File: src/rtl/mem_arbiter_pkg.sv
// Shared types and bus widths for the mem_arbiter block.
package mem_arbiter_pkg;

   localparam int unsigned ADDR_W = 32;
   localparam int unsigned DATA_W = 32;
   localparam int unsigned STRB_W = 4;

   typedef enum logic {
      IDLE = 1'b0,
      BUSY = 1'b1
   } state_e;

endpackage

File: src/rtl/mem_arbiter_rr_picker.sv
// Round-robin picker: first set request bit at or after ptr_i, wrapping.
// Purely combinational; idx_o is 0 when no request is set.
module rr_picker #(
   parameter int unsigned NUM_REQ = 2
) (
   input  logic [NUM_REQ-1:0]         req_i,
   input  logic [$clog2(NUM_REQ)-1:0] ptr_i,
   output logic                       any_o,
   output logic [$clog2(NUM_REQ)-1:0] idx_o
);

   localparam int unsigned IW = $clog2(NUM_REQ);

   int unsigned k;

   // Scan from the pointer upward; first hit wins
   always_comb begin
      any_o = 1'b0;
      idx_o = '0;
      k     = 0;
      for (int unsigned off = 0; off < NUM_REQ; off++) begin
         k = 32'(ptr_i) + off;
         if (k >= NUM_REQ) begin
            k = k - NUM_REQ;
         end
         if (!any_o && req_i[k[IW-1:0]]) begin
            any_o = 1'b1;
            idx_o = k[IW-1:0];
         end
      end
   end

endmodule

File: src/rtl/mem_arbiter.sv
// Round-robin arbiter sharing one native memory bus between NUM_REQ
// requesters; one transfer in flight, grant held until mem_ready.
// Optional transfer timeout enabled by defining MEM_ARBITER_TIMEOUT_EN.
module mem_arbiter
   import mem_arbiter_pkg::*;
#(
   parameter int unsigned NUM_REQ        = 2,
   parameter int unsigned TIMEOUT_CYCLES = 255
) (
   input  logic                        clk,
   input  logic                        reset,
   input  logic [NUM_REQ-1:0]          req_valid,
   input  logic [NUM_REQ-1:0]          req_instr,
   input  logic [ADDR_W*NUM_REQ-1:0]   req_addr,
   input  logic [DATA_W*NUM_REQ-1:0]   req_wdata,
   input  logic [STRB_W*NUM_REQ-1:0]   req_wstrb,
   output logic [NUM_REQ-1:0]          req_ready,
   output logic [NUM_REQ-1:0]          req_error,
   output logic [DATA_W-1:0]           req_rdata,
   output logic                        mem_valid,
   output logic                        mem_instr,
   output logic [ADDR_W-1:0]           mem_addr,
   output logic [DATA_W-1:0]           mem_wdata,
   output logic [STRB_W-1:0]           mem_wstrb,
   input  logic                        mem_ready,
   input  logic [DATA_W-1:0]           mem_rdata,
   output logic [$clog2(NUM_REQ)-1:0]  grant_id
);

   localparam int unsigned GW = $clog2(NUM_REQ);

   if (NUM_REQ < 2 || NUM_REQ > 8 || TIMEOUT_CYCLES < 1) begin : g_cfg_check
      $error("mem_arbiter: unsupported parameter set");
   end

   state_e          state_q, state_d;
   logic [GW-1:0]   grant_q, grant_d;
   logic [GW-1:0]   rr_ptr_q, rr_ptr_d;
   logic            pick_any;
   logic [GW-1:0]   pick_idx;
   logic            abort;

   rr_picker #(
      .NUM_REQ (NUM_REQ)
   ) u_picker (
      .req_i (req_valid),
      .ptr_i (rr_ptr_q),
      .any_o (pick_any),
      .idx_o (pick_idx)
   );

`ifdef MEM_ARBITER_TIMEOUT_EN
   localparam int unsigned CW = $clog2(TIMEOUT_CYCLES + 1);

   logic [CW-1:0] cnt_q, cnt_d;

   // Abort when the wait counter has reached the limit; a late mem_ready wins
   assign abort = (state_q == BUSY) && !mem_ready && (cnt_q == CW'(TIMEOUT_CYCLES));

   // Wait counter: held at zero outside BUSY, counts stalled BUSY cycles
   always_comb begin
      cnt_d = cnt_q;
      if (state_q != BUSY) begin
         cnt_d = '0;
      end else if (!mem_ready && !abort) begin
         cnt_d = cnt_q + CW'(1);
      end
   end

   // Wait counter register
   always_ff @(posedge clk or negedge reset) begin
      if (!reset) begin
         cnt_q <= '0;
      end else begin
         cnt_q <= cnt_d;
      end
   end
`else
   assign abort = 1'b0;
`endif

   // Next-state, memory-side mux and requester handshake
   always_comb begin
      state_d   = state_q;
      grant_d   = grant_q;
      rr_ptr_d  = rr_ptr_q;
      mem_valid = 1'b0;
      mem_instr = 1'b0;
      mem_addr  = '0;
      mem_wdata = '0;
      mem_wstrb = '0;
      req_ready = '0;
      req_error = '0;
      req_rdata = '0;
      case (state_q)
         IDLE: begin
            if (pick_any) begin
               grant_d = pick_idx;
               state_d = BUSY;
            end
         end
         BUSY: begin
            mem_valid = !abort;
            for (int unsigned i = 0; i < NUM_REQ; i++) begin
               if (grant_q == GW'(i)) begin
                  mem_instr = req_instr[i];
                  mem_addr  = req_addr[i*ADDR_W +: ADDR_W];
                  mem_wdata = req_wdata[i*DATA_W +: DATA_W];
                  mem_wstrb = req_wstrb[i*STRB_W +: STRB_W];
               end
            end
            if (mem_ready || abort) begin
               req_ready[grant_q] = 1'b1;
               if (abort) begin
                  req_error[grant_q] = 1'b1;
               end else begin
                  req_rdata = mem_rdata;
               end
               rr_ptr_d = (grant_q == GW'(NUM_REQ - 1)) ? '0 : grant_q + GW'(1);
               state_d  = IDLE;
            end
         end
         default: state_d = IDLE;
      endcase
   end

   // State, grant and round-robin pointer registers
   always_ff @(posedge clk or negedge reset) begin
      if (!reset) begin
         state_q  <= IDLE;
         grant_q  <= '0;
         rr_ptr_q <= '0;
      end else begin
         state_q  <= state_d;
         grant_q  <= grant_d;
         rr_ptr_q <= rr_ptr_d;
      end
   end

   assign grant_id = grant_q;

endmodule

File: config.mk
export PLATFORM = asap7
export DESIGN_NAME = mem_arbiter
export DESIGN_NICKNAME = d
export VERILOG_FILES = /design/src/rtl/mem_arbiter_pkg.sv /design/src/rtl/mem_arbiter_rr_picker.sv /design/src/rtl/mem_arbiter.sv
export SDC_FILE = /design/constraint.sdc
export NUM_CORES = 1
export LEC_CHECK = 0
export ABC_AREA = 0
export BUFFER_PORTS_ARGS = -buffer_cell BUFx3_ASAP7_75t_R
export CAP_MARGIN = 20
export CORE_ASPECT_RATIO = 1.5
export CORE_UTILIZATION = 33
export CORNER = BC
export CTS_BUF_LIST = BUFx16f_ASAP7_75t_R
export DETAILED_ROUTE_END_ITERATION = 8
export PLACE_DENSITY = 0.8
export SYNTH_ARGS = -nofsm -noshare
export SYNTH_HDL_FRONTEND = slang
export SYNTH_SLANG_ARGS = --single-unit
File: constraint.sdc
# times in ps, capacitances in fF
create_clock -name clk -period 170 [get_ports clk]
set_clock_uncertainty 15 [all_clocks]
set_input_delay 34 -clock clk [delete_from_list [all_inputs] [get_ports clk]]
set_output_delay 34 -clock clk [all_outputs]
set_load 0.5 [all_outputs]
* Word-level counts from Yosys, hierarchy flattened
Index checks and enable logic that the tools add are counted.
Storage, ports and cells: register bits after elaboration 3, bits of input ports 175, output and inout port bits 107, word-level logic and storage cells 48
Operators by class: add/sub/neg operators 4, $lt $le $gt $ge 6, muxes and demuxes 29, bitwise operators 1, reduce and logical (&&, ||, !) cells 5
Operators by type and width (number):
- $mux 32 | 6
- $mux 1 | 17
- $mux 4 | 2
- $lt 1x2->1 const B | 3
- $mux 2 | 2
- $reduce_and 2->1 | 2
- $add 1x1->2 const B | 1
- $ge 1x2->1 const B | 1
- $ge 2x2->1 const B | 1
- $logic_and 1x1->1 | 2
- $pmux 1 s2 | 1
- $sub 1x1->1 const B | 2
- $add 1x1->1 const B | 1
- $demux 1 s1 | 1
- $ge 1x1->1 const B | 1
- $logic_not 1->1 | 1
- $not 1->1 | 1

* Depth between registers and ports, before layout
Gate-level depths: netlist of run 1.
depth after elaboration 10, gate-level depth with buffers 5, gate-level depth less buffers 3

* By module
Synthesis of run 1 repeated with hierarchy kept, for this count alone.
Unflattened totals: cell total of the unflattened synthesis 290, area total of the unflattened synthesis 28.329 um^2
Modules (own cells, without submodules):
- mem_arbiter | instances 1, cells each 287, area an instance 28.081 um^2, sequential area each 1.137 um^2
- rr_picker | instances 1, cells each 3, area an instance 0.248 um^2, sequential area each 0.000 um^2

* Least setup slack after synthesis of run 1
Ideal clock, no wire load.
path type reg-to-output, start point register grant_q, in the netlist grant_id, end point output mem_wdata[10], data arrival time 124.1 ps, data required time 121.0 ps, path slack -3.1 ps, stages on the path, launching flop included 6, buffers on the path 2, cells stage by stage DFFASRHQNx1 -> BUFx12f -> BUFx6f -> AND2x2 -> AO21x1 -> AND2x4
On the way: cells in the longest elaborated chain, start to end 2
RTL lines:
- start: declaration | line mem_arbiter.sv:37 | logic [GW-1:0] grant_q, grant_d;
- start signal: assignment | line mem_arbiter.sv:135 | grant_q <= grant_d;
- $mux 32 | line mem_arbiter.sv:105 | if (grant_q == GW'(i)) begin
- $mux 32 | line mem_arbiter.sv:95 | case (state_q)
- end: declaration | line mem_arbiter.sv:23 | output logic [DATA_W-1:0] mem_wdata,
No other way between the ends.

* Final worst setup path of run 1
start point register grant_q, in the netlist grant_id, end point output mem_addr[23]
On the way: cells in the longest elaborated chain, start to end 2
RTL lines:
- $mux 32 | line mem_arbiter.sv:105
- $mux 32 | line mem_arbiter.sv:95
- end: declaration | line mem_arbiter.sv:22 | output logic [ADDR_W-1:0] mem_addr,
No other way between the ends.

==> summary.md, run 1 <==
| Metric | Value |
|---|---|
| P_int | around 0.0010 W |
| Biggest area contributors in the synthesized netlist | AND2x4_ASAP7_75t_R, AO21x1_ASAP7_75t_R, AND2x2_ASAP7_75t_R |
| Worst max-slew margin expressed relative to the limit | 82.2% |
| Cell area power density | approximately 23,000 nW/um^2 |
| Layout overhead on the synthesized area | 95.6% |
| Sequential fraction of design power | 2.6% |
| Core Box Area | 91.5 sq um |
| R2R Setup Slk | 8 ps |
| Largest family of logic cells by synthesized area | simple AND/OR/NAND/NOR gates |
| Warnings from Yosys | 1 |
| Clock slew at the register clock pins of the worst setup and hold paths | 5 ps |
| Y dimension of the die | 13.9 microns |
| Sequential element share of the synthesized area | 3.63% |
| Main flop type after synthesis | DFFASRHQNx1_ASAP7_75t_R |
| Period Utilization, post-route | 130% |
| Starting density of the core | 34.3% |
| Maximum buffer depth of the clock tree | 2 |
| Share of final-layout standard cells stronger than drive strength 1 | 79.8% |
| Global router's overall resource usage | 10.7% |
| Antenna diode count | 0 |
| Comb power frac | a little over four fifths |
| Pin count of the biggest net entering global routing | 36 |
| Total global routing overflow | 0 |
| Timing-limited maximum frequency | 4.54 GHz |
| Number of buffers added on ports | 279 |
| Crit end category | output pin |
| Number of cells traversed by the worst register-to-register path | 6 |
| DIE AREA | approximately 140 sq um |
| Worst min-delay path category | in2async |
| Top cell type by total area after synthesis | AND2x4_ASAP7_75t_R |
| Placer's final routability congestion estimate | 0.602 |
| Max-slew violation count | 0 |
| Syn Std Cell Area | ~31 sq um |
| HPWL after detailed placement | approximately 1100 microns |
| Final wirelength | 1270 microns |
| Worst Tran Pin Value | ~57 ps |
| Number of design rule violations left after detail routing | 0 |
| Number of endpoints failing setup at the final stage | 105 |
| Number of sinks handled by clock tree synthesis | 3 |
| Detailed-routing iteration count for the pre-antenna-repair pass | 3 |
| Capturing point of the worst reg2reg path | rr_ptr_q |
| Worst Slack Setup Final | -50.2 ps |
| Number of H-tree branching levels | 1 |
| Synthesized instance count | 288 |
| CP arrival | 171 ps |
| CTS Root Buffer Type | BUFx16f_ASAP7_75t_R |
| First-pass GRT wire length | 1900 microns |
| Most frequently used cell type in the post-synthesis netlist | AND2x4_ASAP7_75t_R |
| Violations in the final reports | setup timing |
| DRT iter0 DRCs | 56 |
| Fillcell total | 500 |
| Number of I/O pins | between 200 and 300 |
| Hold WS | 8.28 ps |
| Number of routed nets with antenna violations | 0 |
| Unrepaired setup endpoints after global routing | true |
| Number of global-route vias before repair | between 3,000 and 4,000 |
| CTS Buf Count | 3 |
| Share of synthesized registers carrying an async set or reset | 100% |
| Final total power | 0.00143 W |
| Number of storage elements in the synthesis netlist | 3 |
| Adder-cell share of the synthesized area | 0% |
| Total via count after detailed routing | 3,798 |
| Switching part of the total | 30.0% |
| Largest driver fanout on the critical path | 16 |
| Post-synthesis share of cell area spent on xor and xnor gates | 0% |
| Mean post-synth cell area | 0.109 sq um |
| Maximum Capacitance Violations | 0 |
| Worst setup path startpoint | grant_id |
| Insertion delay of the later-clocked pin in the worst-skew pair | 26 ps |
| Clock share of power | around an eighth |
| Vias per Instance | 5.72 |
| Num rows | 43 |
| Net switching component of the power | ~0.00043 W |
| Crit path to | mem_addr[23] |
| Critical Path Start Type | flip-flop |
| Yosys top cell area share | 37.2% |
| Critical Path RT | between 100 and 150 ps |
| Net count reported at finish | 754 |
| Result of the run | finished, violations left |
| Min cycle time layout | around 220 ps |
| Critical R2R Launch | grant_id |
| Crit path kind | reg2out |
| Distinct cell type count after synthesis | 20 |
| CTS tree | done |
| Worst-case vdd ir drop | 0.0105 V |
| Die span in x | 9.96 microns |
| Synthesized-area fraction occupied by ao, oa, aoi and oai cells | 20.3% |
| Area share of and/or/nand/nor cells after synthesis | 64.2% |
| Wire length per cell after detailed routing | 1.92 microns |
| Hold Fails Final Rpt | 0 |
| Post-synth top cells | AND2x4_ASAP7_75t_R, AO21x1_ASAP7_75t_R, AND2x2_ASAP7_75t_R |
| Cell leakage power | roughly 52 nW |
## worst min-delay path by stage
| stage | startpoint | endpoint | slack, ps | depth (start not counted) |
|---|---|---|---|---|
| 4_1_cts | reset | grant_id | 8 | 3 |
| 3_5_place_dp | reset | grant_id | 12 | 1 |
| 6_report | reset | rr_ptr_q | 8 | 3 |
| 5_1_grt | reset | rr_ptr_q | 9 | 3 |
| 3_3_place_gp | reset | state_q | 12 | 1 |
| 2_1_floorplan | reset | grant_id | 2 | 0 |
## registers in the layout, indices dropped and copies added, names as in the netlist
register,cells
rr_ptr_q,1
state_q,1
grant_id,1
## routing by layer
layer	wire length (microns)	GRT usage (%)
M7	0	0
M6	0	0
M5	163	7.12
M4	170	5.31
M3	565	21.3
M2	375	18.8
## power by group through the flow
stage / clock network, W / registers (W) / logic, W
3_3_place_gp: 0 / 0.0000377 / 0.00115
5_1_grt: 0.000194 / 0.0000377 / 0.00125
3_5_place_dp: 0 / 0.0000380 / 0.00116
4_1_cts: 0.000192 / 0.0000372 / 0.00120
6_report: 0.000191 / 0.0000372 / 0.00120
2_1_floorplan: 0 / 0.0000373 / 0.000782
## area by class of cell
| class | instances | area, sq um | area share (%) |
|---|---|---|---|
| Tie cell | 5 | 0.219 | 0.357 |
| Multi-Input combinational cell | 248 | 26.8 | 43.6 |
| Timing Repair inverter | 1 | 0.102 | 0.166 |
| Inverter | 3 | 0.248 | 0.404 |
| Sequential cell | 3 | 1.14 | 1.85 |
| Clock buffer | 3 | 0.962 | 1.57 |
| Timing Repair Buffer | 314 | 29.3 | 47.8 |
| Tap cell | 86 | 2.51 | 4.09 |
| Clock inverter | 1 | 0.0437 | 0.0713 |
## placed cells by master (no fill, tap or decap), types with 2 or more instances in the layout
| cell | n |
|---|---|
| BUFx3_ASAP7_75t_R | 288 |
| AND2x4_ASAP7_75t_R | 85 |
| AO21x1_ASAP7_75t_R | 69 |
| AND2x2_ASAP7_75t_R | 53 |
| AND3x1_ASAP7_75t_R | 34 |
| BUFx6f_ASAP7_75t_R | 18 |
| BUFx12f_ASAP7_75t_R | 5 |
| INVx5_ASAP7_75t_R | 3 |
| BUFx16f_ASAP7_75t_R | 3 |
| BUFx2_ASAP7_75t_R | 3 |
| DFFASRHQNx1_ASAP7_75t_R | 3 |
| TIEHIx1_ASAP7_75t_R | 3 |
| INVx1_ASAP7_75t_R | 2 |
| OA21x2_ASAP7_75t_R | 2 |
| NAND2x1_ASAP7_75t_R | 2 |
| TIELOx1_ASAP7_75t_R | 2 |
## per-stage QoR
stage	cells	cell area (sq um)	worst slack, ps	util, %	setup TNS (ps)
2_1_floorplan	291	31.9	-1.80	-	-111
3_3_place_gp	647	58.1	-21.2	63.5	-1324
3_5_place_dp	647	58.1	-22.0	63.5	-1417
4_1_cts	661	60.7	-50.6	66.3	-4119
5_1_grt	664	61.3	-55.1	67.0	-4632
6_report	664	61.3	-50.2	67.0	-4147
## repair_timing
item	CTS	global route
hold endpoints to repair	3	0
setup buffers	3	3
cloned	5	1
gates resized for setup	20	9
setup endpoints to repair	105	105
pin swaps	1	1
hold buffers	2	0
## worst max-delay path, stage by stage, from the launching register on
cell,delay [ps]
DFFASRHQNx1_ASAP7_75t_R,43
BUFx6f_ASAP7_75t_R,22
BUFx6f_ASAP7_75t_R,19
AND2x2_ASAP7_75t_R,17
AO21x1_ASAP7_75t_R,17
AND2x4_ASAP7_75t_R,14
BUFx3_ASAP7_75t_R,11
## cell families after synthesis
family,count (synthesis)
other,2
flip-flops,3
AND/OR/NAND/NOR,176
buffers and inverters,35
AO/OA/AOI/OAI,72
Power figures use the tool's default switching activity.
==> run 2, diff against run 1 <==
--- a/config.mk
+++ b/config.mk
@@ -9,6 +9,7 @@
 export BUFFER_PORTS_ARGS = -buffer_cell BUFx3_ASAP7_75t_R
 export CAP_MARGIN = 20
 export CORE_ASPECT_RATIO = 1.5
+export CORE_MARGIN = 1.5
 export CORE_UTILIZATION = 33
 export CORNER = BC
 export CTS_BUF_LIST = BUFx16f_ASAP7_75t_R
==> run 2 against run 1 <==
The run still ends with setup timing unresolved. Register-to-register slack is essentially flat. Die area is 18% higher. Cell area increased by 1.0%. Clock power barely moved. Highest routed layer unchanged. Non-clock buffer count grew 5. Clock-buffer cell count did not move. Total power is 2.2% higher.
==> summary.md, run 2 (synthesis gave the netlist of run 1 again) <==
| Metric | Value |
|---|---|
| Result of the run | finished, violations left (unchanged) |
| Violations in the final reports | setup timing (unchanged) |
| Maximum buffer depth of the clock tree | 2 (unchanged) |
| Timing-limited maximum frequency | 4.56 GHz (was 4.54 GHz) |
| Unrepaired setup endpoints after global routing | true (unchanged) |
| Critical R2R Launch | grant_id (unchanged) |
| Number of endpoints failing setup at the final stage | 105 (unchanged) |
| Worst setup slack before clock tree synthesis | -23.6 ps (was -22.0 ps) |
| Net count reported at finish | 759 (was 754) |
| Global router's overall resource usage | 9.90% (was 10.7%) |
| DRT iter0 DRCs | 35 (was 56) |
| Antenna diode count | 0 (unchanged) |
| Starting density of the core | 34.0% (was 34.3%) |
| Cell area power density | 23,600 nW/um^2 (was 23,400 nW/um^2) |
| Pin count of the biggest net entering global routing | 36 (unchanged) |
| Worst Slack Setup Final | -49.4 ps (was -50.2 ps) |
| Critical Path RT | 121 ps (about the same) |
| Core Box Area | 92.2 sq um (was 91.5 sq um) |
| Num rows | 43 (unchanged) |
| CTS tree | done (unchanged) |
| Number of routed nets with antenna violations | 0 (unchanged) |
| Worst setup path startpoint | grant_id (unchanged) |
| Clock slew at the register clock pins of the worst setup and hold paths | 5 ps (about the same) |
| Final wirelength | 1390 microns (was 1270 microns) |
| Insertion delay of the later-clocked pin in the worst-skew pair | 26 ps (about the same) |
| Hold WS | 9.03 ps (was 8.28 ps) |
| Crit end category | output pin (unchanged) |
| Total global routing overflow | 0 (unchanged) |
| Most used cells in the layout excluding fill and tap cells | BUFx3_ASAP7_75t_R, AND2x4_ASAP7_75t_R, AO21x1_ASAP7_75t_R (unchanged) |
| Detailed-routing iteration count for the pre-antenna-repair pass | 4 (was 3) |
| Number of design rule violations left after detail routing | 0 (unchanged) |
| Number of global-route vias before repair | 3,896 (was 3,824) |
| Cell area reported after detailed placement | 58.3 sq um (was 58.1 sq um) |
| Multi-input gate area in the final layout | 26.8 sq um (about the same) |
| Finished layout cell area | 62.0 sq um (was 61.3 sq um) |
| Final Core Density | 67.2% (was 67.0%) |
| Number of buffers added on ports | 279 (unchanged) |
| Number of I/O pins | 282 (unchanged) |
| Wire length per cell after detailed routing | 2.08 microns (was 1.92 microns) |
| Fillcell total | 535 (was 500) |
| DIE AREA | 164 sq um (was 139 sq um) |
| Worst min-delay path category | in2async (unchanged) |
| CP arrival | 170 ps (was 171 ps) |
| Worst Tran Pin Value | 60.7 ps (was 56.9 ps) |
| Maximum Capacitance Violations | 0 (unchanged) |
| Most common library cell in the layout ignoring fill and taps | BUFx3_ASAP7_75t_R (unchanged) |
| Layout overhead on the synthesized area | 97.6% (was 95.6%) |
| CTS Root Buffer Type | BUFx16f_ASAP7_75t_R (unchanged) |
| Worst max-slew margin expressed relative to the limit | 81.0% (was 82.2%) |
| Area of all sequential standard cells | 1.14 sq um (unchanged) |
| Number of sinks handled by clock tree synthesis | 3 (unchanged) |
| Crit path kind | reg2out (unchanged) |
| Min cycle time layout | 219 ps (was 220 ps) |
| HPWL after detailed placement | 1240 microns (was 1110 microns) |
| Hold Fails Final Rpt | 0 (unchanged) |
| CTS Buf Count | 3 (unchanged) |
| Share of final-layout standard cells stronger than drive strength 1 | 79.9% (was 79.8%) |
| Y dimension of the die | 14.9 microns (was 13.9 microns) |
| Vias per Instance | 5.74 (was 5.72) |
| Total via count after detailed routing | 3,843 (was 3,798) |
| Period Utilization, post-route | 129% (was 130%) |
| Largest driver fanout on the critical path | 18 (was 16) |
| Cell leakage power | 52.4 nW (was 51.9 nW) |
| Die span in x | 11.0 microns (was 9.96 microns) |
| Worst-case vdd ir drop | 0.00926 V (was 0.0105 V) |
| First-pass GRT wire length | 2070 microns (was 1900 microns) |
| Placer's final routability congestion estimate | 0.592 (was 0.602) |
| Critical Path Start Type | flip-flop (unchanged) |
| Max-slew violation count | 0 (unchanged) |
| Number of H-tree branching levels | 1 (unchanged) |
-- run 2: cell count changes in the layout (fill, tap and decap cells not counted), sizes merged --
cell and change:
BUF +5
-- run 2: routing by layer --
layer | GRT usage, % | wire length [microns]
M7 | 0 | 0
M6 | 0 | 0
M2 | 17.7 | 415
M4 | 6.16 | 212
M3 | 17.8 | 570
M5 | 7.57 | 191
-- run 2: area by class of cell --
type	instances	area share (%)
Timing Repair Buffer	319	48.3
Multi-Input combinational cell	248	43.3
Tap cell	86	4.05
Sequential cell	3	1.84
Clock buffer	3	1.55
Inverter	3	0.400
Tie cell	5	0.353
Timing Repair inverter	1	0.165
Clock inverter	1	0.0706
-- run 2: worst paths after layout --
path                                 to  slack [ps]  depth (start not counted)
setup / recovery           mem_addr[29]         -49                          6
hold / removal                 rr_ptr_q           9                          3
setup reg to reg               rr_ptr_q           8                          6
hold reg to reg                rr_ptr_q          37                          2
max in group asynchronous       state_q         120                          3
min in group clk               grant_id          11                          2
-- run 2: through the flow --
step | instances | TNS, ps | total power, W
after global placement | 649 | -1291 | 0.00121
after CTS | 665 | -4263 | 0.00146
after detailed placement | 649 | -1461 | 0.00122
after floorplan | 291 | -111 | 0.000819
after global routing | 669 | -4813 | 0.00152
final | 669 | -4267 | 0.00147
-- run 2: timing repair --
| item | in CTS | in global routing |
|---|---|---|
| endpoints found under the hold margin | 3 | 0 |
| hold buffers | 2 | 0 |
| resized for setup | 21 | 11 |
| endpoints found under the setup margin | 105 | 105 |
| cloned | 6 | 1 |
| setup buffers | 4 | 3 |
-- run 2: worst max-delay path, stage by stage (launching register included) --
cell	delay, ps
DFFASRHQNx1_ASAP7_75t_R	43
BUFx6f_ASAP7_75t_R	22
BUFx12f_ASAP7_75t_R	17
AND2x2_ASAP7_75t_R	16
AO21x1_ASAP7_75t_R	17
AND2x4_ASAP7_75t_R	13
BUFx3_ASAP7_75t_R	12
-- run 2: where the power goes --
part,switching (W),total [W],internal [W]
Combinational,0.000403,0.00124,0.000835
Sequential,0.00000456,0.0000372,0.0000327
Clock,0.0000288,0.000190,0.000161
==> run 3, diff against run 2 <==
--- a/config.mk
+++ b/config.mk
@@ -14,6 +14,7 @@
 export CORNER = BC
 export CTS_BUF_LIST = BUFx16f_ASAP7_75t_R
 export DETAILED_ROUTE_END_ITERATION = 8
+export GPL_TIMING_DRIVEN = 0
 export PLACE_DENSITY = 0.8
 export SYNTH_ARGS = -nofsm -noshare
 export SYNTH_HDL_FRONTEND = slang
==> run 3 against run 2 <==
The flow still finishes with violations (setup timing). Total power up 0.40%. Register-to-register slack better by 18 ps. Die area unchanged. Cell area up 0.78%. Sequential power about the same. Clock-buffer cell count is the same. Worst hold slack worse by 0.22 ps.
==> summary.md, run 3 (synthesis gave the netlist of run 1 again) <==
| Metric | Value |
|---|---|
| M4 wire len | 200 microns (was 212 microns) |
| Cell leakage power | 53.0 nW (was 52.4 nW) |
| HPWL after detailed placement | 1250 microns (was 1240 microns) |
| Largest driver fanout on the critical path | 10 (was 18) |
| Die span in x | 11.0 microns (unchanged) |
| CTS Root Buffer Type | BUFx16f_ASAP7_75t_R (unchanged) |
| Number of placed instances, taps included | 655 (was 649) |
| Net count reported at finish | 759 (unchanged) |
| Most common library cell in the layout ignoring fill and taps | BUFx3_ASAP7_75t_R (unchanged) |
| Violations in the final reports | setup timing (unchanged) |
| CTS Buf Count | 3 (unchanged) |
| Antenna diode count | 0 (unchanged) |
| Number of design rule violations left after detail routing | 0 (unchanged) |
| Final total power | 0.00147 W (about the same) |
| Maximum buffer depth of the clock tree | 2 (unchanged) |
| Period Utilization, post-route | 130% (was 129%) |
| Pin count of the biggest net entering global routing | 11 (was 36) |
| Number of H-tree branching levels | 1 (unchanged) |
| Insertion delay of the later-clocked pin in the worst-skew pair | 26 ps (about the same) |
| Placer's final routability congestion estimate | 0.571 (was 0.592) |
| Number of endpoints failing setup at the final stage | 105 (unchanged) |
| Detailed-routing wirelength on M2 | 428 microns (was 415 microns) |
| Clock slew at the register clock pins of the worst setup and hold paths | 5 ps (about the same) |
| Worst max-slew margin expressed relative to the limit | 90.5% (was 81.0%) |
| M3 wirelength from detailed routing | 578 microns (was 570 microns) |
| Crit end category | output pin (unchanged) |
| Cell area reported after detailed placement | 58.8 sq um (was 58.3 sq um) |
| Max-slew violation count | 0 (unchanged) |
| First-pass GRT wire length | 2120 microns (was 2070 microns) |
| Total global routing overflow | 0 (unchanged) |
| Number of global-route vias before repair | 3,978 (was 3,896) |
| Cell Count, Final, Fillers Out | 669 (unchanged) |
| Number of sinks handled by clock tree synthesis | 3 (unchanged) |
| Worst-case vdd ir drop | 0.00910 V (was 0.00926 V) |
| Crit path kind | reg2out (unchanged) |
| Hold Fails Final Rpt | 0 (unchanged) |
| Min cycle time layout | 220 ps (was 219 ps) |
| Final wirelength | 1400 microns (was 1390 microns) |
| CP arrival | 171 ps (was 170 ps) |
| Vias per Instance | 5.60 (was 5.74) |
| Starting density of the core | 34.0% (unchanged) |
| Unrepaired setup endpoints after global routing | true (unchanged) |
| Layout overhead on the synthesized area | 99.1% (was 97.6%) |
| CTS tree | done (unchanged) |
| Most used cells in the layout excluding fill and tap cells | BUFx3_ASAP7_75t_R, AND2x4_ASAP7_75t_R, AO21x1_ASAP7_75t_R (unchanged) |
| Number of routed nets with antenna violations | 0 (unchanged) |
| Critical Path RT | 121 ps (about the same) |
| Result of the run | finished, violations left (unchanged) |
| Chain of cells forming the critical path | BUFx12 -> BUFx6f -> AND2x2 -> AO21x1 -> AND2x4 -> BUFx3 (was BUFx6f -> BUFx12f -> AND2x2 -> AO21x1 -> AND2x4 -> BUFx3) |
| Total via count after detailed routing | 3,748 (was 3,843) |
| Wire length per cell after detailed routing | 2.10 microns (was 2.08 microns) |
| DRT iter0 DRCs | 76 (was 35) |
| Maximum Capacitance Violations | 0 (unchanged) |
| Global router's overall resource usage | 10.1% (was 9.90%) |
| Share of final-layout standard cells stronger than drive strength 1 | 80.1% (was 79.9%) |
| Hold WS | 8.81 ps (was 9.03 ps) |
| Worst Slack Setup Final | -50.2 ps (was -49.4 ps) |
| Core Box Area | 92.2 sq um (unchanged) |
| DIE AREA | 164 sq um (unchanged) |
| Y dimension of the die | 14.9 microns (unchanged) |
| Worst Tran Pin Value | 30.4 ps (was 60.7 ps) |
| Worst setup slack before clock tree synthesis | -25.8 ps (was -23.6 ps) |
| Worst min-delay path category | in2async (unchanged) |
| Num rows | 43 (unchanged) |
| Number of buffers added on ports | 278 (was 279) |
| Cell area power density | 23,600 nW/um^2 (about the same) |
| Detailed-routing iteration count for the pre-antenna-repair pass | 4 (unchanged) |
| Slowest CP cell | DFFASRHQNx1_ASAP7_75t_R (unchanged) |
| Largest stage delay on the critical path | 40 ps (was 43 ps) |
| Timing-limited maximum frequency | 4.54 GHz (was 4.56 GHz) |
| Number of I/O pins | 282 (unchanged) |
| Critical Path Start Type | flip-flop (unchanged) |
| Finished layout cell area | 62.4 sq um (was 62.0 sq um) |
## run 3: repair_timing
item	in CTS	in global routing
pin swaps	2	1
setup buffers	3	0
endpoints found under the setup margin	105	105
resized for setup	36	7
endpoints found under the hold margin	3	0
hold buffers	2	0
cloned	5	0
## run 3: path summary, 6_finish.rpt
check                                  start            to  slack [ps]  cells after the start
worst min register to register      rr_ptr_q      rr_ptr_q          37                      2
worst min-delay path                   reset      grant_id           9                      3
min in group clk                req_valid[1]      grant_id          10                      2
worst max register to register      grant_id      grant_id          26                      4
max in group asynchronous              reset      rr_ptr_q         120                      3
worst max-delay path                grant_id  mem_addr[26]         -50                      6
## run 3: per-stage QoR
step	utilization, %	TNS [ps]
2_1_floorplan	-	-111
3_3_place_gp	63.8	-1812
3_5_place_dp	63.8	-1980
4_1_cts	67.4	-4401
5_1_grt	67.8	-4981
6_report	67.8	-4434
## run 3: worst max-delay path, delay by kind of cell (launching register included)
kind | cells | cell delay [ps]
buf+inv | 3 | 53
simple gates | 2 | 30
compound gates | 1 | 17
flops | 1 | 40
## run 3: where the power goes
part	switching (W)	internal (W)
logic	0.000402	0.000842
clock network	0.0000291	0.000161
registers	0.00000421	0.0000327
total	0.000435	0.00104
## run 3: cell type report
| class | count | area [sq um] |
|---|---|---|
| well taps | 86 | 2.51 |
| repair buffers | 288 | 26.1 |
| inverters | 3 | 0.204 |
| fillers | 567 | 29.7 |
| plain buffers | 32 | 4.49 |
| flip-flops and latches | 3 | 1.14 |
| clock inverters | 1 | 0.0437 |
| clock buffers | 3 | 0.962 |
| tie cells | 5 | 0.219 |
| multi-input cells | 248 | 26.8 |
## run 3: metal layers
metal  share of wire, %  global-route usage, %  vias to the layer above
M1                    -                      -                     1520
M6                    0                      0                        0
M4                   14                   6.28                      161
M5                   14                   7.57                        0
M3                   41                   18.5                      333
M7                    0                      0                        -
M2                   31                   17.6                     1734
